This run uses the IHP SG13G2 PDK with a modified .lib file. The gates' delay, capacitance and power values were changed, so the results differ from those of the original IHP SG13G2. The other PDK files (.lef, .gds, wire RC) are unchanged.

<file path="config.mk">
export PLATFORM = ihp-sg13g2
export DESIGN_NAME = stopwatch_timebase
export DESIGN_NICKNAME = d
export VERILOG_FILES = /design/src/rtl/stopwatch_timebase.sv
export SDC_FILE = /design/constraint.sdc
export NUM_CORES = 1
export LEC_CHECK = 0
export BUFFER_PORTS_ARGS = -buffer_cell sg13g2_buf_2
export CAP_MARGIN = 20
export CORE_ASPECT_RATIO = 1.5
export CORE_UTILIZATION = 35
export CTS_BUF_LIST = sg13g2_buf_8
export DETAILED_ROUTE_END_ITERATION = 10
export LIB_FILES = /design/modified/sg13g2_stdcell_typ_1p20V_25C.lib
export SLEW_MARGIN = 20
export SYNTH_ARGS = -nofsm -noshare
export SYNTH_HDL_FRONTEND = slang
export SYNTH_SLANG_ARGS = --single-unit
</file>
<file path="constraint.sdc">
create_clock -name clk -period 1.87 [get_ports clk]
set_clock_uncertainty 0.2 [all_clocks]
set_input_delay 0.187 -clock clk [delete_from_list [all_inputs] [get_ports clk]]
set_output_delay 0.187 -clock clk [all_outputs]
set_load 0.1 [all_outputs]
</file>
<file path="src/rtl/stopwatch_timebase.sv">
// Stopwatch timebase: prescales clk to a 10 ms tick and accumulates elapsed time
// as packed BCD MM:SS.hh, with wrap or saturate behaviour at 59:59.99.
module stopwatch_timebase #(
  parameter int unsigned TICK_DIV = 500000,
  parameter bit          WRAP     = 1'b1
) (
  input  logic        clk,
  input  logic        reset,
  input  logic        clr,
  input  logic        count,
  output logic [23:0] time_bcd,
  output logic        tick,
  output logic        ovf
);

  localparam int unsigned PresW = $clog2(TICK_DIV);
  localparam logic [PresW-1:0] PresMax = PresW'(TICK_DIV - 1);
  localparam logic [23:0] TimeMax = 24'h595999;

  logic [PresW-1:0] presc_q, presc_d;
  logic [23:0]      time_q, time_d, time_inc;
  logic             tick_q, tick_d;
  logic             ovf_q, ovf_d;

  logic             carry;
  logic [3:0]       dig;
  logic [3:0]       lim;

  // Ripple a +0.01 s increment through all six digits in one cycle.
  // Digit 3 (seconds tens) and digit 5 (minutes tens) roll over at 5.
  always_comb begin
    time_inc = time_q;
    carry    = 1'b1;
    dig      = 4'd0;
    lim      = 4'd9;
    for (int i = 0; i < 6; i++) begin
      dig = time_q[4*i +: 4];
      lim = (i == 3 || i == 5) ? 4'd5 : 4'd9;
      if (carry) begin
        if (dig >= lim) begin
          time_inc[4*i +: 4] = 4'd0;
        end else begin
          time_inc[4*i +: 4] = dig + 4'd1;
          carry              = 1'b0;
        end
      end
    end
  end

  always_comb begin
    presc_d = presc_q;
    time_d  = time_q;
    tick_d  = 1'b0;
    // Wrap mode pulses ovf; saturate mode holds it until clr/reset.
    ovf_d   = WRAP ? 1'b0 : ovf_q;

    if (clr) begin
      presc_d = '0;
      time_d  = '0;
      ovf_d   = 1'b0;
    end else if (count) begin
      if (presc_q == PresMax) begin
        presc_d = '0;
        if (time_q == TimeMax) begin
          ovf_d = 1'b1;
          if (WRAP) begin
            time_d = '0;
            tick_d = 1'b1;
          end
        end else begin
          time_d = time_inc;
          tick_d = 1'b1;
        end
      end else begin
        presc_d = presc_q + PresW'(1);
      end
    end
  end

  always_ff @(posedge clk) begin
    if (reset) begin
      presc_q <= '0;
      time_q  <= '0;
      tick_q  <= 1'b0;
      ovf_q   <= 1'b0;
    end else begin
      presc_q <= presc_d;
      time_q  <= time_d;
      tick_q  <= tick_d;
      ovf_q   <= ovf_d;
    end
  end

  assign time_bcd = time_q;
  assign tick     = tick_q;
  assign ovf      = ovf_q;

endmodule

</file>
<file path="ihp-sg13g2_excerpts/config.mk">
# From ihp-sg13g2/config.mk (excerpt)
# A value set with ?= is a default, which the design's own settings replace.
export DONT_USE_CELLS += \
sg13g2_lgcp_1 \
sg13g2_sighold \
sg13g2_slgcp_1 \
sg13g2_dfrbp_2
export MIN_ROUTING_LAYER    ?= Metal2
export MAX_ROUTING_LAYER    ?= Metal5
</file>
<file path="ihp-sg13g2_excerpts/tech.lef">
# From ihp-sg13g2/lef/sg13g2_tech.lef (excerpt)
LAYER Metal2
  TYPE ROUTING ;
  DIRECTION VERTICAL ;
  PITCH 0.48 ;
  WIDTH 0.20 ;
END Metal2
LAYER Metal3
  TYPE ROUTING ;
  DIRECTION HORIZONTAL ;
  PITCH 0.42 ;
  WIDTH 0.20 ;
END Metal3
LAYER Metal4
  TYPE ROUTING ;
  DIRECTION VERTICAL ;
  PITCH 0.48 ;
  WIDTH 0.20 ;
END Metal4
LAYER Metal5
  TYPE ROUTING ;
  DIRECTION HORIZONTAL ;
  PITCH 0.42 ;
  WIDTH 0.20 ;
END Metal5
# From ihp-sg13g2/lef/sg13g2_stdcell.lef (excerpt)
SITE CoreSite
  CLASS CORE ;
  SIZE 0.48 BY 3.78 ;
END CoreSite
</file>
<file path="ihp-sg13g2_excerpts/setRC.tcl">
# From ihp-sg13g2/setRC.tcl (excerpt)
# kohm/um and pF/um, for estimates until the routed wires are extracted.
set_layer_rc -layer Metal2 -resistance 2.53519E-03 -capacitance 1.69121E-04
set_layer_rc -layer Metal3 -resistance 1.54329E-03 -capacitance 1.82832E-04
set_layer_rc -layer Metal4 -resistance 6.31424E-04 -capacitance 1.66454E-04
set_layer_rc -layer Metal5 -resistance 6.84051E-04 -capacitance 8.57431E-05
set_wire_rc -signal -resistance 2.07259E-03 -capacitance 1.73072E-04
set_wire_rc -clock -resistance 2.48603E-03 -capacitance 1.44812E-04
</file>
<file path="ihp-sg13g2_excerpts/modified/cells.lib">
/* Modified .lib (not the original IHP SG13G2 values) */
/* Excerpt of the modified library that the flow read. It holds, for a selection of cell families,
   the type with the most total area after synthesis of the first run. Some cells of the worst setup
   path after synthesis of the first run are included. Delay tables are given for some arcs of that
   path, cut to the rows and columns near its slews and loads. Where several tables fit an arc's
   edges, the slowest sets its delay; tables that set no delay on this path are left out. The other
   tables are samples, cut to their first index points. Everything else is left out. */
/* /design/modified/sg13g2_stdcell_typ_1p20V_25C.lib (modified) */
library (sg13g2_stdcell_typ_1p20V_25C) {
  delay_model : table_lookup;
  capacitive_load_unit (1,pf);
  leakage_power_unit : "1pW";
  time_unit : "1ns";
  voltage_unit : "1V";
  input_threshold_pct_fall : 50;
  input_threshold_pct_rise : 50;
  nom_voltage : 1.2;
  output_threshold_pct_fall : 50;
  output_threshold_pct_rise : 50;
  slew_lower_threshold_pct_fall : 20;
  slew_lower_threshold_pct_rise : 20;
  slew_upper_threshold_pct_fall : 80;
  slew_upper_threshold_pct_rise : 80;
  power_lut_template (POWER_7x7ds1) {
    variable_1 : input_transition_time;
    variable_2 : total_output_net_capacitance;
  }
  lu_table_template (TIMING_DELAY_7x7ds1) {
    variable_1 : input_net_transition;
    variable_2 : total_output_net_capacitance;
  }
  power_lut_template (passive_POWER_7x1ds1) {
    variable_1 : input_transition_time;
  }
  cell (sg13g2_a21oi_1) {
    area : 9.072;
    cell_leakage_power : 145.386;
    pin (Y) {
      direction : "output";
      function : "!((A1*A2)+B1)";
      timing () {
        related_pin : "A1";
        timing_sense : negative_unate;
        timing_type : combinational;
        cell_rise (TIMING_DELAY_7x7ds1) {
          index_1 ("0.0186, 0.0966, 0.174");
          index_2 ("0.001, 0.0234, 0.039");
          values ( \
            "0.0422192, 0.160833, 0.241862", \
            "0.065383, 0.190046, 0.271457", \
            "0.0780629, 0.214607, 0.297054" \
          );
        }
      }
    }
    pin (A1) {
      direction : "input";
      capacitance : 0.00328517;
    }
    pin (A2) {
      direction : "input";
      capacitance : 0.00332394;
    }
    pin (B1) {
      direction : "input";
      capacitance : 0.00313734;
    }
  }
  cell (sg13g2_and2_1) {
    area : 9.072;
    cell_leakage_power : 253.202;
    pin (X) {
      direction : "output";
      function : "(A*B)";
      timing () {
        related_pin : "A";
        timing_sense : positive_unate;
        timing_type : combinational;
        cell_rise (TIMING_DELAY_7x7ds1) {
          index_1 ("0.0186, 0.0966, 0.174");
          index_2 ("0.001, 0.0234");
          values ( \
            "0.0901646, 0.183712", \
            "0.133943, 0.228813", \
            "0.162671, 0.258665" \
          );
        }
      }
    }
    pin (A) {
      direction : "input";
      capacitance : 0.0020849;
    }
    pin (B) {
      direction : "input";
      capacitance : 0.00207962;
    }
  }
  cell (sg13g2_buf_1) {
    area : 7.2576;
    cell_leakage_power : 250.42;
    pin (X) {
      direction : "output";
      function : "A";
      timing () {
        related_pin : "A";
        timing_sense : positive_unate;
        timing_type : combinational;
        cell_rise (TIMING_DELAY_7x7ds1) {
          index_1 ("0.174, 0.3294, 0.6408");
          index_2 ("0.001, 0.0234, 0.039");
          values ( \
            "0.086144, 0.141747, 0.177905", \
            "0.110314, 0.168244, 0.204334", \
            "0.142806, 0.206677, 0.242457" \
          );
        }
      }
    }
    pin (A) {
      direction : "input";
      capacitance : 0.00172018;
    }
  }
  cell (sg13g2_dfrbpq_1) {
    area : 48.9888;
    cell_leakage_power : 663.671;
    pin (Q) {
      direction : "output";
      function : "IQ";
      timing () {
        related_pin : "CLK";
        timing_sense : non_unate;
        timing_type : rising_edge;
        cell_rise (TIMING_DELAY_7x7ds1) {
          index_1 ("0.0186, 0.0966, 0.174");
          index_2 ("0.0648, 0.108, 0.18");
          values ( \
            "0.239087, 0.323962, 0.465377", \
            "0.265999, 0.35093, 0.492435", \
            "0.284122, 0.369027, 0.510477" \
          );
        }
      }
    }
    pin (CLK) {
      direction : "input";
      capacitance : 0.00310204;
      internal_power () {
        rise_power (passive_POWER_7x1ds1) {
          index_1 ("0.0186, 0.0966");
          values ( \
            "0.0109363, 0.0105539" \
          );
        }
      }
    }
    pin (D) {
      direction : "input";
      capacitance : 0.00158997;
    }
    pin (RESET_B) {
      direction : "input";
      capacitance : 0.00569706;
    }
    ff (IQ,IQN) {
      clear : "RESET_B'";
      clocked_on : "CLK";
      next_state : "D";
    }
  }
  cell (sg13g2_inv_1) {
    area : 5.4432;
    cell_leakage_power : 122.226;
    pin (Y) {
      direction : "output";
      function : "!(A)";
      timing () {
        related_pin : "A";
        timing_sense : negative_unate;
        timing_type : combinational;
        cell_rise (TIMING_DELAY_7x7ds1) {
          index_1 ("0.0186, 0.0966, 0.174");
          index_2 ("0.001, 0.0234");
          values ( \
            "0.0242663, 0.100178", \
            "0.0470034, 0.150307", \
            "0.058362, 0.190015" \
          );
        }
      }
    }
    pin (A) {
      direction : "input";
      capacitance : 0.00260938;
    }
  }
  cell (sg13g2_mux2_1) {
    area : 18.144;
    cell_leakage_power : 416.313;
    pin (X) {
      direction : "output";
      function : "(!S*A0)+(S*A1)";
      timing () {
        related_pin : "S";
        timing_sense : negative_unate;
        timing_type : combinational;
        when : "(A0 * !A1)";
        cell_rise (TIMING_DELAY_7x7ds1) {
          index_1 ("0.174, 0.3294");
          index_2 ("0.001, 0.0234");
          values ( \
            "0.178052, 0.250838", \
            "0.208916, 0.28177" \
          );
        }
      }
    }
    pin (A0) {
      direction : "input";
      capacitance : 0.00247469;
    }
    pin (A1) {
      direction : "input";
      capacitance : 0.0025673;
    }
    pin (S) {
      direction : "input";
      capacitance : 0.00449478;
    }
  }
  cell (sg13g2_nand2b_1) {
    area : 9.072;
    pin (Y) {
      direction : "output";
      function : "!(!A_N*B)";
      timing () {
        related_pin : "B";
        timing_sense : negative_unate;
        timing_type : combinational;
        cell_fall (TIMING_DELAY_7x7ds1) {
          index_1 ("0.0186, 0.0966, 0.174");
          index_2 ("0.001, 0.0234");
          values ( \
            "0.049212, 0.172258", \
            "0.0795198, 0.218356", \
            "0.0980537, 0.25848" \
          );
        }
      }
    }
    pin (A_N) {
      direction : "input";
      capacitance : 0.00170406;
    }
    pin (B) {
      direction : "input";
      capacitance : 0.00229928;
    }
  }
  cell (sg13g2_nand4_1) {
    area : 10.8864;
    cell_leakage_power : 215.194;
    pin (Y) {
      direction : "output";
      function : "!(A*B*C*D)";
      internal_power () {
        related_pin : "D";
        rise_power (POWER_7x7ds1) {
          index_1 ("0.0186, 0.0966, 0.174");
          index_2 ("0.001, 0.0234, 0.039");
          values ( \
            "0.00400844, 0.00394405, 0.00393946", \
            "0.00366118, 0.00380117, 0.00371359", \
            "0.00370004, 0.00370558, 0.00374905" \
          );
        }
      }
    }
    pin (A) {
      direction : "input";
      capacitance : 0.00218198;
    }
    pin (B) {
      direction : "input";
      capacitance : 0.00228786;
    }
    pin (C) {
      direction : "input";
      capacitance : 0.00230209;
    }
    pin (D) {
      direction : "input";
      capacitance : 0.0022795;
    }
  }
  cell (sg13g2_nor2_1) {
    area : 7.2576;
    cell_leakage_power : 113.605;
    pin (Y) {
      direction : "output";
      function : "!(A+B)";
      internal_power () {
        related_pin : "B";
        rise_power (POWER_7x7ds1) {
          index_1 ("0.0186, 0.0966, 0.174");
          index_2 ("0.001, 0.0234");
          values ( \
            "0.00231879, 0.0027525", \
            "0.0022322, 0.00248956", \
            "0.00239216, 0.0024666" \
          );
        }
      }
    }
    pin (A) {
      direction : "input";
      capacitance : 0.00349678;
    }
    pin (B) {
      direction : "input";
      capacitance : 0.00335692;
    }
  }
  cell (sg13g2_nor4_2) {
    area : 21.7728;
    pin (Y) {
      direction : "output";
      function : "!(A+B+C+D)";
      timing () {
        related_pin : "C";
        timing_sense : negative_unate;
        timing_type : combinational;
        cell_rise (TIMING_DELAY_7x7ds1) {
          index_1 ("0.0186, 0.0966, 0.174");
          index_2 ("0.001, 0.0468");
          values ( \
            "0.0649576, 0.260219", \
            "0.0817671, 0.278767", \
            "0.0930668, 0.296011" \
          );
        }
      }
    }
    pin (A) {
      direction : "input";
      capacitance : 0.00662271;
    }
    pin (B) {
      direction : "input";
      capacitance : 0.00657473;
    }
    pin (C) {
      direction : "input";
      capacitance : 0.00652287;
    }
    pin (D) {
      direction : "input";
      capacitance : 0.00636407;
    }
  }
  cell (sg13g2_o21ai_1) {
    area : 9.072;
    cell_leakage_power : 252.014;
    pin (Y) {
      direction : "output";
      function : "!((A1+A2)*B1)";
      timing () {
        related_pin : "A1";
        timing_sense : negative_unate;
        timing_type : combinational;
        cell_rise (TIMING_DELAY_7x7ds1) {
          index_1 ("0.0186, 0.0966, 0.174");
          index_2 ("0.001, 0.0234");
          values ( \
            "0.0608258, 0.203501", \
            "0.086767, 0.232989", \
            "0.103634, 0.258226" \
          );
        }
      }
    }
    pin (A1) {
      direction : "input";
      capacitance : 0.00313554;
    }
    pin (A2) {
      direction : "input";
      capacitance : 0.00310676;
    }
    pin (B1) {
      direction : "input";
      capacitance : 0.00298496;
    }
  }
  cell (sg13g2_or4_1) {
    area : 14.5152;
    cell_leakage_power : 261.87;
    pin (X) {
      direction : "output";
      function : "(A+B+C+D)";
      timing () {
        related_pin : "A";
        timing_sense : positive_unate;
        timing_type : combinational;
        cell_rise (TIMING_DELAY_7x7ds1) {
          index_1 ("0.0186, 0.0966, 0.174");
          index_2 ("0.001, 0.0234, 0.039");
          values ( \
            "0.0520135, 0.105637, 0.13966", \
            "0.0851851, 0.138691, 0.172725", \
            "0.108107, 0.162564, 0.196474" \
          );
        }
      }
    }
    pin (A) {
      direction : "input";
      capacitance : 0.00302778;
    }
    pin (B) {
      direction : "input";
      capacitance : 0.00292167;
    }
    pin (C) {
      direction : "input";
      capacitance : 0.00288334;
    }
    pin (D) {
      direction : "input";
      capacitance : 0.00278728;
    }
  }
  cell (sg13g2_tiehi) {
    area : 7.2576;
    cell_leakage_power : 79.5506;
    pin (L_HI) {
      direction : "output";
      function : "1";
    }
  }
  cell (sg13g2_xor2_1) {
    area : 14.5152;
    cell_leakage_power : 273.529;
    pin (X) {
      direction : "output";
      function : "(A^B)";
      timing () {
        related_pin : "A";
        timing_sense : non_unate;
        timing_type : combinational;
        cell_rise (TIMING_DELAY_7x7ds1) {
          index_1 ("0.0186, 0.0966");
          index_2 ("0.001, 0.0234");
          values ( \
            "0.0540281, 0.175414", \
            "0.0803524, 0.205866" \
          );
        }
      }
    }
    pin (A) {
      direction : "input";
      capacitance : 0.00654961;
    }
    pin (B) {
      direction : "input";
      capacitance : 0.0058546;
    }
  }
}
</file>
# results with the modified .lib
==> After elaboration in Yosys (flattened, before gate mapping) <==
Index checks and enable logic that the tools add are counted.
{ "totals": {"reg_bits": 45, "input_bits": 4, "output_inout_bits": 26, "wordCells": 64} }
{ "classes": {"n_addsub": 7, "magnitude_cmp": 6, "n_eq_ne": 2, "muxes": 24, "bitwise": 2, "reduce_logical": 14} }
{ "op_table": {"columns": ["cell", "n"], "rows": [
  ["$mux W4", 11],
  ["$add A4 B1 Y4 const B", 6],
  ["$eq A24 B23 Y1 const B", 1],
  ["$mux W24", 1],
  ["$add A19 B1 Y19 const B", 1],
  ["$eq A19 B19 Y1 const B", 1],
  ["$mux W19", 1],
  ["$ge A4 B4 Y1 const B", 4],
  ["$reduce_and A3 Y1", 5],
  ["$mux W1", 11],
  ["$reduce_bool A2 Y1", 5],
  ["$ge A4 B3 Y1 const B", 2],
  ["$reduce_or A4 Y1", 1],
  ["$reduce_or A3 Y1", 1],
  ["$not A1 Y1", 2],
  ["$reduce_and A2 Y1", 1],
  ["$reduce_or A2 Y1", 1]
]} }

==> Longest topological paths before layout <==
Gate-level depths: netlist of the first run.
{ "depth": {"ltp_word": 8, "mapped_depth": 7, "ltp_nobuf": 5} }

==> Worst setup path before layout of the first run <==
Ideal clock, no wire load.
{ "synth_path": {"kind": "reg2reg", "startpoint": "register time_q[3] (netlist: time_bcd[3])", "endpoint": "register time_q[20] (netlist: time_bcd[20])", "setup_ps": 84, "t_arrival_ps": 1174, "required_time_ps": 1586, "slack_ps": 412, "path_stages_with_launch": 6, "n_path_buf": 1, "synth_period_minus_slack_ps": 1458, "cell_sequence": "dfrbpq_1 -> buf_1 -> nand2b_1 -> nor4_2 -> nand4_1 -> mux2_1"} }
{ "synth_between": {"elab_chain_cells": 8, "elab_cells_between_ends": 10, "classes_between": "1 x order compare; 1 x eq/ne; 6 x mux; 2 x reduce/logical"} }
{ "synth_rtl": {"columns": ["element", "line_no", "text"], "rows": [
  ["start: declaration", "21", "logic [23:0] time_q, time_d, time_inc;"],
  ["start signal: assignment", "88", "time_q <= time_d;"],
  ["$ge A4 B4 Y1", "40", "if (dig >= lim) begin"],
  ["$mux W1", "40", null],
  ["$mux W1 (4 in a row)", "39", "if (carry) begin"],
  ["$reduce_bool A2 Y1 (no source line)", null, null],
  ["$reduce_and A3 Y1 (no source line)", null, null]
]} }
Parallel ways exist; a longest one is shown, timed or not.
A chain may end at the register's enable or synchronous reset.

==> Worst setup path in the final report of the first run <==
{ "layout_path": {"startpoint": "register time_q[7] (netlist: time_bcd[7])", "endpoint": "register time_q[12] (netlist: time_bcd[12])"} }
{ "layout_between": {"elab_chain_cells": 6, "elab_cells_between_ends": 8, "classes_between": "1 x order compare; 1 x eq/ne; 4 x mux; 2 x reduce/logical"} }
{ "layout_rtl": {"columns": ["element", "line_no"], "rows": [
  ["$ge A4 B4 Y1", "40"],
  ["$mux W1", "40"],
  ["$mux W1 (2 in a row)", "39"],
  ["$reduce_bool A2 Y1 (no source line)", null],
  ["$reduce_and A3 Y1 (no source line)", null]
]} }
Parallel ways exist; a longest one is shown, timed or not.

==> Cells and area after synthesis of the first run, for the excerpt's cell types <==
{ "synth_cell_usage": {"columns": ["cell", "n", "area_um2"], "rows": [
  ["dfrbpq_1", 43, 2106.5],
  ["nand4_1", 26, 283.0],
  ["nor2_1", 39, 283.0],
  ["o21ai_1", 20, 181.4],
  ["xor2_1", 11, 159.7],
  ["buf_1", 19, 137.9],
  ["a21oi_1", 9, 81.6],
  ["inv_1", 15, 81.6],
  ["mux2_1", 4, 72.6],
  ["or4_1", 4, 58.1],
  ["and2_1", 5, 45.4],
  ["nand2b_1", 3, 27.2],
  ["nor4_2", 1, 21.8],
  ["tiehi", 1, 7.3],
  ["other types (14)", 99, 958.0],
  ["total", 299, 4505.2]
]} }

==> Worst setup path after synthesis of the first run, arc by arc <==
Ideal clock, no wire load.
{ "synth_launch": {"kind": "reg2reg", "launch_clock_arrival_ns": 0.0000} }
{ "synth_path_arcs": {"columns": ["cell", "pins", "edge_in_out", "in_slew_ns", "load_cap_pF", "arc_delay_ns"], "rows": [
  ["dfrbpq_1", "CLK->Q", "rise->rise", 0.0000, 0.1017, 0.3052],
  ["buf_1", "A->X", "rise->rise", 0.2962, 0.0202, 0.1544],
  ["nand2b_1", "B->Y", "rise->fall", 0.0784, 0.0122, 0.1400],
  ["nor4_2", "C->Y", "fall->rise", 0.1134, 0.0109, 0.1272],
  ["nand4_1", "D->Y", "rise->fall", 0.1238, 0.0106, 0.2511],
  ["mux2_1", "S->X", "fall->rise", 0.2553, 0.0016, 0.1961]
]} }
{ "synth_path_end": {"t_arrival_ns": 1.1740, "required_time_ns": 1.5858, "slack_ns": 0.4118} }

# results with the modified .lib
==> impl_results.rst, run 1 <==
.. list-table::
   :header-rows: 1

   * - Metric
     - Value
   * - Run status
     - finished, final reports clean
   * - Core area
     - 12500 um^2
   * - Final Hold Vio Count
     - 0
   * - Total power divided by cell area
     - between 400 and 500 nW/um^2
   * - Total wire length
     - 8.35 mm
   * - Worst min path class
     - in -> reg
   * - Resize count post-CTS
     - 0
   * - Worst Max-Slew Pin Slew
     - 306 ps
   * - Pins over their fanout limit
     - 0
   * - Clock tree from TritonCTS
     - done
   * - Slew HR
     - a little under 90%
   * - First-pass iteration count of the detailed router
     - 4
   * - Number of clock sinks seen by CTS
     - between 40 and 50
   * - Die H
     - around 170 um
   * - Worst setup startpoint
     - time_bcd[7]
   * - Number of setup violations in the final report
     - 0
   * - Synthesized area per cell
     - 15.1 um^2
   * - Data required time of the worst path
     - 1720 ps
   * - P_leak
     - 0.672 uW
   * - Clock period minus worst slack
     - 1480 ps
   * - Number of design rule violations left after detail routing
     - 0
   * - VDD IR-drop max
     - 5530 uV
   * - Source of the worst hold timing path
     - count
   * - Effective utilization at floorplan
     - about 36%
   * - Number of antenna violations at the first check in global routing
     - 0
   * - Count of warnings emitted by yosys
     - 1
   * - Number of cell instances on the worst register-to-register path
     - 6
   * - Hold path endpoint
     - presc_q[0]
   * - Endpoint of the worst-slack reg-to-reg timing path
     - time_bcd[12]
   * - Synth Register Bits
     - 43
   * - Distinct cell type count after synthesis
     - 28
   * - Number of global-route vias before repair
     - 2113
   * - Width of the chip
     - 128 um
   * - Latest clock arrival within the worst-skew pair
     - approximately 130 ps
   * - # nets final
     - 379
   * - Fin Setup TNS
     - 0 ps
   * - Count of standard-cell rows
     - 36
   * - Via-to-Cell Ratio
     - 5.94
   * - Number of hold-repair buffers added at the cts stage
     - 0
   * - Worst-path maximum fanout
     - 8
   * - Post-CTS clock slew at the launch and capture registers of the worst setup and hold paths
     - 20 ps
   * - Synthesized area
     - 4510 um^2
   * - Area of the die
     - 22200 um^2
   * - Number of cells on the worst hold path
     - 3
   * - Clk buf depth
     - 2
   * - Max-cap check violation count
     - 0
   * - Crit Path Category
     - reg -> reg
   * - Tapcell count
     - 0
   * - Area growth from synthesis to final layout
     - 16.8%
   * - Final setup slack of the worst path
     - 392 ps
   * - Clock Root Buffer
     - sg13g2_buf_8
   * - Number of max-slew violations in the final report
     - 0
   * - DPL Wire Length
     - about 6.4 mm
   * - Share of layout cells above drive strength 1
     - under 10%
   * - TritonCTS buffer count
     - 9
   * - Pre-CTS worst setup slack
     - 329 ps
   * - Gr ovfl total
     - 0
   * - Arrival @ worst endpoint
     - 1330 ps
   * - First-pass GRT wire length
     - 13.6 mm
   * - Worst R2R Start
     - time_bcd[7]
   * - Commonest non-fill, non-tap cells in the layout
     - sg13g2_dfrbpq_1 (43), sg13g2_tiehi (43), sg13g2_nor2_1 (39)
   * - Critical path capture point type
     - flip-flop
   * - Post-synthesis sequential area ratio
     - 46.8%
   * - Placed instance count
     - 364
   * - CTS H-tree depth
     - 3
   * - Number of diodes added for antenna fixing
     - 0
   * - Post-CTS setup buffers
     - 0
   * - Post-route insts no fill
     - roughly 380
   * - Filler Cells Inserted
     - 776
   * - GP Congestion
     - around 0.44
   * - All-Layer GR Usage
     - 5.41%
   * - Fin crit share
     - 79.1%
   * - Register-to-register setup slack
     - 390 ps
   * - Top-level port count
     - 30
   * - Vias
     - 2247
   * - Pin count of the biggest net entering global routing
     - 9
   * - Count of buffers from port buffering
     - 27
   * - DRC marker count from the first detailed-route iteration
     - 108
   * - Remaining number of nets flagged by the antenna check after routing
     - 0
   * - Routed wire per std cell
     - 22.1 um
   * - RSZ-0062 raised after global routing
     - false
   * - Kind of start point of the critical path
     - flip-flop
   * - Syn Inst Count
     - 299
   * - Upper clock frequency limit
     - between 600 and 700 MHz
stage by stage:
step	util, %	total power (uW)	cell area (um^2)	hold WS (ps)
detailed placement	40.0	1290	5020	48.0
global placement	40.0	1290	5020	48.9
finish	42.0	2150	5260	37.4
CTS	42.0	2170	5260	28.5
floorplan	-	1280	4820	31.9
global route	42.0	2210	5260	48.1
how the worst max path moves through the flow:
stage | to | slack (ps)
floorplan | time_bcd[20] | 410
finish | time_bcd[12] | 390
global route | time_bcd[9] | 260
global placement | time_bcd[4] | 350
CTS | time_bcd[5] | 400
detailed placement | time_bcd[5] | 330
cells in the mapped netlist (all sizes together):
cell    number  area [um^2]
xnor2        7          102
or3          1         12.7
inv         15         81.6
nor2b        8         72.6
o21ai       20          181
or2          4         36.3
nor3        12          109
nor2        39          283
mux2         4         72.6
buf         21          156
nand3       21          191
xor2        11          160
and3         2         25.4
a21oi        9         81.6
dfrbpq      43         2110
nand3b       4         50.8
nand4       26          283
nor4        11          131
and4         3         43.5
nand2b       3         27.2
tielo        1         7.26
a221oi       1         14.5
tiehi        1         7.26
or4          4         58.1
and2         5         45.4
nand2       23          167
kinds of logic after synthesis:
kind of cell	Yosys count	share of synthesized area (%)
compound gates	30	6.16
simple gates	166	34.1
flops	43	46.8
xor+xnor	18	5.80
buf+inv	36	5.28
mux	4	1.61
other cells	2	0.322
layout make-up:
cell class	count	area [um^2]	area share, %
inverters	15	81.6	1.55
clock inverters	5	27.2	0.517
repair buffers	43	361	6.86
clock buffers	9	212	4.03
flip-flops and latches	43	2110	40.0
multi-input cells	218	2150	40.8
tie cells	45	327	6.21
per-layer routing:
metal,vias up,part of all wire (%),track usage (%),wire (um)
Metal1,1182,-,-,-
Metal2,983,61,15.7,5100
Metal3,76,36,6.79,2980
Metal4,6,3.0,0,253
Metal5,-,0.13,0,11
power breakdown:
| group | switching, uW | total [uW] | internal (uW) |
|---|---|---|---|
| registers | 0.993 | 1240 | 1240 |
| logic | 34.6 | 45.5 | 10.9 |
| clock network | 244 | 871 | 626 |
worst max-delay path, cell delays in order, from the launching register on:
cell and delay [ps]:
sg13g2_dfrbpq_1 180, sg13g2_inv_1 110, sg13g2_nor4_1 280, sg13g2_buf_1 150
sg13g2_buf_1 130, sg13g2_nand2_1 170, sg13g2_mux2_1 180
state kept, by name, summed over array words and instances (netlist names):
signal,count
tick,1
ovf,1
time_bcd,22
presc_q,19
No activity file was read; power rests on OpenSTA's default activity.
==> inputs of run 2 (changes only) <==
==> constraint.sdc (replaced) <==
create_clock -name clk -period 1.3 [get_ports clk]
set_clock_uncertainty 0.2 [all_clocks]
set_input_delay 0.13 -clock clk [delete_from_list [all_inputs] [get_ports clk]]
set_output_delay 0.13 -clock clk [all_outputs]
set_load 0.1 [all_outputs]
# results with the modified .lib
==> run 2 against run 1 <==
Against the previous run: the run now ends with setup timing unresolved; cell count is 14% higher; highest routed layer is now Metal4; critical path type unchanged; die area unchanged; combinational power is 82% higher; non-clock buffer count is 52 higher; via count grew 9.9%; wire length increased by 2.7%; setup slack worse by 420 ps.
==> impl_results.rst, run 2 (synthesized netlist as in run 1, its figures left out) <==
.. list-table::
   :header-rows: 1

   * - Metric
     - Value
   * - Number of flip-flops in the largest register
     - 22 (unchanged)
   * - Pin count of the biggest net entering global routing
     - 9 (unchanged)
   * - Count of standard-cell rows
     - 36 (unchanged)
   * - Total power divided by cell area
     - 532 nW/um^2 (was 409 nW/um^2)
   * - Violated checks
     - setup timing
   * - Routed wire per std cell
     - 19.9 um (was 22.1 um)
   * - Number of design rule violations left after detail routing
     - 0 (unchanged)
   * - Number of diodes added for antenna fixing
     - 0 (unchanged)
   * - Count of buffers from port buffering
     - 27 (unchanged)
   * - Remaining number of nets flagged by the antenna check after routing
     - 0 (unchanged)
   * - Arrival @ worst endpoint
     - 1180 ps (was 1330 ps)
   * - Pins over their fanout limit
     - 0 (unchanged)
   * - Worst min path class
     - in -> reg (unchanged)
   * - Post-CTS clock slew at the launch and capture registers of the worst setup and hold paths
     - 20 ps (about the same)
   * - Slowest cell on the critical path
     - sg13g2_or3_1 (was sg13g2_nor4_1)
   * - Max-cap check violation count
     - 0 (unchanged)
   * - First-pass iteration count of the detailed router
     - 4 (unchanged)
   * - CTS H-tree depth
     - 3 (unchanged)
   * - Clock period minus worst slack
     - 1330 ps (was 1480 ps)
   * - Max stage delay on crit path
     - 150 ps (was 280 ps)
   * - Die H
     - 174 um (unchanged)
   * - Tapcell count
     - 0 (unchanged)
   * - Register-to-register setup slack
     - -30 ps (was 390 ps)
   * - TritonCTS buffer count
     - 9 (unchanged)
   * - Fin crit share
     - 103% (was 79.1%)
   * - Worst setup startpoint
     - presc_q[17] (was time_bcd[7])
   * - Final design instance area without fill
     - 5860 um^2 (was 5260 um^2)
   * - Series of cell instances along the critical path
     - and2_1 -> nand4_1 -> buf_2 -> buf_1 -> buf_1 -> or3_1 -> buf_2 -> or4_1 -> a21oi_1 (was inv_1 -> nor4_1 -> buf_1 -> buf_1 -> nand2_1 -> mux2_1)
   * - Area of the die
     - 22200 um^2 (unchanged)
   * - Number of clock sinks seen by CTS
     - 43 (unchanged)
   * - Total chip power
     - 3120 uW (was 2150 uW)
   * - Clock Root Buffer
     - sg13g2_buf_8 (unchanged)
   * - Number of setup violations in the final report
     - 4 (was 0)
   * - Commonest non-fill, non-tap cells in the layout
     - sg13g2_buf_1 (49), sg13g2_tiehi (43), sg13g2_buf_2 (41) (was sg13g2_dfrbpq_1 (43), sg13g2_tiehi (43), sg13g2_nor2_1 (39))
   * - Gr ovfl total
     - 0 (unchanged)
   * - Run status
     - finished, violations left (was finished, final reports clean)
   * - Critical path capture point type
     - flip-flop (unchanged)
   * - Top-level port count
     - 30 (unchanged)
   * - # nets final
     - 431 (was 379)
   * - Kind of start point of the critical path
     - flip-flop (unchanged)
   * - Vias
     - 2469 (was 2247)
   * - Worst Max-Slew Pin Slew
     - 239 ps (was 306 ps)
   * - GP Congestion
     - 0.448 (was 0.436)
   * - Area growth from synthesis to final layout
     - 30.1% (was 16.8%)
   * - Number of max-slew violations in the final report
     - 0 (unchanged)
   * - Endpoint of the worst-slack reg-to-reg timing path
     - time_bcd[3] (was time_bcd[12])
   * - Number of cell instances on the worst register-to-register path
     - 9 (was 6)
   * - P_leak
     - 0.633 uW (was 0.672 uW)
   * - RSZ-0062 raised after global routing
     - true (was false)
   * - Data required time of the worst path
     - 1140 ps (was 1720 ps)
   * - Worst-path maximum fanout
     - 4 (was 8)
   * - Number of global-route vias before repair
     - 2287 (was 2113)
   * - Clk buf depth
     - 2 (unchanged)
   * - Clock tree from TritonCTS
     - done (unchanged)
   * - Placement-stage cell area
     - 5330 um^2 (was 5020 um^2)
   * - Upper clock frequency limit
     - 750 MHz (was 676 MHz)
   * - Fin Setup TNS
     - -74.5 ps (was 0 ps)
   * - Commonest non-fill, non-tap cell in the layout
     - sg13g2_buf_1
   * - All-Layer GR Usage
     - 5.51% (was 5.41%)
   * - Share of layout cells above drive strength 1
     - 20.4% (was 9.79%)
   * - Via-to-Cell Ratio
     - 5.72 (was 5.94)
   * - Critical Path Sink
     - time_bcd[3] (was time_bcd[12])
   * - Worst R2R Start
     - presc_q[17] (was time_bcd[7])
   * - First-pass GRT wire length
     - 14.0 mm (was 13.6 mm)
   * - Logic depth of the worst path, buffers included
     - 9 (was 6)
   * - Cell family with most CP delay
     - simple AND/OR/NAND/NOR gates (unchanged)
   * - Slew HR
     - 90.5% (was 87.8%)
   * - DPL Wire Length
     - 6.52 mm (was 6.41 mm)
   * - Total wire length
     - 8.58 mm (was 8.35 mm)
   * - Effective utilization at floorplan
     - 35.9% (unchanged)
   * - Final Hold Vio Count
     - 0 (unchanged)
   * - Core area
     - 12500 um^2 (unchanged)
   * - Number of hold-repair buffers added at the cts stage
     - 0 (unchanged)
   * - Width of the chip
     - 128 um (unchanged)
   * - Finished Core Util
     - 46.7% (was 42.0%)
   * - Latest clock arrival within the worst-skew pair
     - 130 ps (about the same)
   * - Final setup slack of the worst path
     - -33.1 ps (was 392 ps)
   * - DRC marker count from the first detailed-route iteration
     - 179 (was 108)
   * - Combined buffer and inverter count along the critical path
     - 4 (was 3)
   * - Crit Path Category
     - reg -> reg (unchanged)
   * - VDD IR-drop max
     - 4250 uV (was 5530 uV)
   * - Number of antenna violations at the first check in global routing
     - 0 (unchanged)
## run 2: cell types whose count changed in the layout (fill, tap and decap cells not counted), sizes merged
cell	change
buf	+52
inv	+2
## run 2: metal layers
layer | wire [um] | track usage (%) | vias to the layer above
Metal1 | - | - | 1298
Metal2 | 4770 | 15.8 | 1066
Metal3 | 3170 | 7.07 | 105
Metal4 | 629 | 0 | 0
Metal5 | 0 | 0 | -
## run 2: worst min-delay path by stage
stage	start	cells past startpoint	slack (ps)	endpoint
after CTS	count	4	30	presc_q[0]
after global routing	count	4	50	presc_q[0]
after detailed placement	presc_q[12]	2	50	presc_q[12]
final	count	4	40	presc_q[0]
after global placement	presc_q[12]	2	40	presc_q[12]
after floorplan	count	2	30	presc_q[0]
## run 2: power breakdown
part	internal (uW)	switching, uW
Clock	906	350
Sequential	1780	0.427
Combinational	29.1	53.7
Total	2720	404
## run 2: tightest hold or removal path, cell delays in order
cell and delay [ps]:
sg13g2_buf_2 50, sg13g2_buf_1 70, sg13g2_xnor2_1 80, sg13g2_nor2_1 20
## run 2: cell type report
cell class              instances  area (um^2)
flip-flops and latches         43         2140
repair buffers                 95          846
multi-input cells             218         2220
tie cells                      45          327
fillers                       776         6680
clock buffers                   9          212
clock inverters                 7         38.1
inverters                      15         81.6
## run 2: stage by stage
| stage | hold WS [ps] | cells | setup WS (ps) |
|---|---|---|---|
| 2_1_floorplan | 30.7 | 342 | -30.9 |
| 3_3_place_gp | 43.8 | 401 | -14.7 |
| 3_5_place_dp | 54.2 | 401 | -32.7 |
| 4_1_cts | 33.1 | 424 | -19.9 |
| 5_1_grt | 49.1 | 432 | -104 |
| 6_report | 44.2 | 432 | -33.1 |
## run 2: timing repair
action / 4_1_cts / 5_1_grt
setup buffers: 7 / 9
resized for setup: 3 / 32
hold endpoints to repair: 0 / 0
setup endpoints to repair: 14 / 32
pin swaps: 9 / 30
==> inputs of run 3 (changes only) <==
==> constraint.sdc (replaced) <==
create_clock -name clk -period 1.4 [get_ports clk]
set_clock_uncertainty 0.2 [all_clocks]
set_input_delay 0.14 -clock clk [delete_from_list [all_inputs] [get_ports clk]]
set_output_delay 0.14 -clock clk [all_outputs]
set_load 0.1 [all_outputs]
# results with the modified .lib
==> run 3 against run 2 <==
Against the previous run: the flow now finishes without violations; combinational power fell by 23%; wire length down 2.8%; cell count down 6.7%; final area fell by 6.1%; critical path type unchanged; largest power group unchanged.
==> impl_results.rst, run 3 (synthesized netlist as in run 1, its figures left out) <==
.. list-table::
   :header-rows: 1

   * - Metric
     - Value
   * - Fin Setup TNS
     - 0 ps (was -74.5 ps)
   * - Kind of start point of the critical path
     - flip-flop (unchanged)
   * - Data required time of the worst path
     - 1250 ps (was 1140 ps)
   * - Vias
     - 2329 (was 2469)
   * - Area of the die
     - 22200 um^2 (unchanged)
   * - Slew HR
     - 90.6% (was 90.5%)
   * - Clock period minus worst slack
     - 1330 ps (about the same)
   * - Worst Max-Slew Pin Slew
     - 234 ps (was 239 ps)
   * - CTS H-tree depth
     - 3 (unchanged)
   * - Remaining number of nets flagged by the antenna check after routing
     - 0 (unchanged)
   * - Number of clock sinks seen by CTS
     - 43 (unchanged)
   * - Commonest non-fill, non-tap cell in the layout
     - sg13g2_tiehi (was sg13g2_buf_1)
   * - Critical path capture point type
     - flip-flop (unchanged)
   * - Number of cells on the worst hold path
     - 4 (unchanged)
   * - Clk buf depth
     - 2 (unchanged)
   * - Clock Root Buffer
     - sg13g2_buf_8 (unchanged)
   * - Hold slack
     - 49.9 ps (was 44.2 ps)
   * - DR WL Metal3
     - 3.13 mm (was 3.17 mm)
   * - Pre-CTS worst setup slack
     - -17.6 ps (was -32.7 ps)
   * - Number of setup violations in the final report
     - 0 (was 4)
   * - All-Layer GR Usage
     - 5.47% (was 5.51%)
   * - Upper clock frequency limit
     - 751 MHz (was 750 MHz)
   * - Number of diodes added for antenna fixing
     - 0 (unchanged)
   * - Share of layout cells above drive strength 1
     - 14.6% (was 20.4%)
   * - Max-cap check violation count
     - 0 (unchanged)
   * - Highest routed metal layer
     - Metal4 (unchanged)
   * - P_leak
     - 0.645 uW (was 0.633 uW)
   * - VDD IR-drop max
     - 5240 uV (was 4250 uV)
   * - Number of global-route vias before repair
     - 2185 (was 2287)
   * - DRC marker count from the first detailed-route iteration
     - 174 (was 179)
   * - Count of standard-cell rows
     - 36 (unchanged)
   * - Run status
     - finished, final reports clean (was finished, violations left)
   * - RSZ-0062 raised after global routing
     - true (unchanged)
   * - # nets final
     - 402 (was 431)
   * - Via-to-Cell Ratio
     - 5.78 (was 5.72)
   * - Number of antenna violations at the first check in global routing
     - 0 (unchanged)
   * - Clock tree from TritonCTS
     - done (unchanged)
   * - Total wire length
     - 8.34 mm (was 8.58 mm)
   * - Fin crit share
     - 95.1% (was 103%)
   * - Metal2 wire length
     - 4.85 mm (was 4.77 mm)
   * - Worst min path class
     - in -> reg (unchanged)
   * - Number of flip-flops in the largest register
     - 22 (unchanged)
   * - Area growth from synthesis to final layout
     - 22.2% (was 30.1%)
   * - Post-CTS clock slew at the launch and capture registers of the worst setup and hold paths
     - 20 ps (about the same)
   * - Routed wire per std cell
     - 20.7 um (was 19.9 um)
   * - Final Hold Vio Count
     - 0 (unchanged)
   * - Number of max-slew violations in the final report
     - 0 (unchanged)
   * - Effective utilization at floorplan
     - 35.9% (unchanged)
   * - Number of hold-repair buffers added at the cts stage
     - 0 (unchanged)
   * - Number of cell instances on the worst register-to-register path
     - 5 (was 9)
   * - TritonCTS buffer count
     - 9 (unchanged)
   * - Top-level port count
     - 30 (unchanged)
   * - Count of buffers from port buffering
     - 27 (unchanged)
   * - Worst-path maximum fanout
     - 7 (was 4)
   * - Die H
     - 174 um (unchanged)
   * - GP Congestion
     - 0.449 (was 0.448)
   * - Gr ovfl total
     - 0 (unchanged)
   * - Pin count of the biggest net entering global routing
     - 9 (unchanged)
   * - DPL Wire Length
     - 6.43 mm (was 6.52 mm)
   * - First-pass GRT wire length
     - 13.6 mm (was 14.0 mm)
   * - Core area
     - 12500 um^2 (unchanged)
   * - Total power divided by cell area
     - 524 nW/um^2 (was 532 nW/um^2)
   * - Latest clock arrival within the worst-skew pair
     - 130 ps (about the same)
   * - Arrival @ worst endpoint
     - 1180 ps (about the same)
   * - Crit Path Category
     - reg -> reg (unchanged)
   * - First-pass iteration count of the detailed router
     - 4 (unchanged)
   * - Number of design rule violations left after detail routing
     - 0 (unchanged)
   * - Width of the chip
     - 128 um (unchanged)
   * - Commonest non-fill, non-tap cells in the layout
     - sg13g2_tiehi (43), sg13g2_nor2_1 (38), sg13g2_buf_2 (35) (was sg13g2_buf_1 (49), sg13g2_tiehi (43), sg13g2_buf_2 (41))
   * - Tapcell count
     - 0 (unchanged)
   * - Pins over their fanout limit
     - 0 (unchanged)
   * - Sum of Metal4 wire segment lengths after detailed routing
     - 354 um (was 629 um)
   * - Final setup slack of the worst path
     - 68.0 ps (was -33.1 ps)
-- run 3: changes by cell type in the layout (fill, tap and decap cells not counted), moves of 6 or more --
cell	change
sg13g2_dfrbpq_1	+6
sg13g2_buf_2	-6
sg13g2_nor2_2	-7
sg13g2_dfrbpq_2	-6
sg13g2_buf_1	-19
sg13g2_nor2_1	+7
-- run 3: per-stage QoR --
stage | power (uW) | std cells | utilization [%] | cell area [um^2]
finish | 2880 | 403 | 43.9 | 5510
global route | 2980 | 403 | 43.9 | 5510
CTS | 2910 | 398 | 43.3 | 5430
detailed placement | 1730 | 382 | 41.3 | 5180
global placement | 1730 | 382 | 41.3 | 5180
floorplan | 1710 | 342 | - | 4830
-- run 3: per-layer routing --
layer	up-vias	track usage (%)
Metal5	-	0
Metal4	0	0
Metal3	61	6.99
Metal2	1027	15.8
Metal1	1241	-
-- run 3: worst paths after layout --
path	end	slack (ps)	startpoint
setup / recovery	presc_q[17]	70	presc_q[5]
hold / removal	presc_q[0]	50	count
setup reg to reg	presc_q[17]	70	presc_q[5]
hold reg to reg	presc_q[17]	50	presc_q[17]
-- run 3: what timing repair did --
item,in CTS,in global routing
setup buffers,0,5
pin swaps,0,7
gates resized for setup,1,9
endpoints found under the setup margin,5,21
gates cloned,0,0
-- run 3: worst max-delay path, stage by stage, from the launching register on --
cell             delay, ps
sg13g2_dfrbpq_1        180
sg13g2_nand4_1         270
sg13g2_nor4_1          240
sg13g2_nand3_1         200
sg13g2_xor2_1          120
sg13g2_nor2_1           50
-- run 3: where the power goes --
group	total [uW]	internal, uW	switching (uW)
Clock	1170	841	326
Sequential	1650	1650	1.26
Combinational	63.8	17.1	46.6
-- run 3: cell type report --
class | instances | area [um^2]
multi-input combinational | 218 | 2160
sequential | 43 | 2120
clock buffer | 9 | 212
timing repair buffer | 66 | 559
tie | 45 | 327
inverter | 15 | 81.6
clock inverter | 7 | 38.1
fill | 804 | 7030
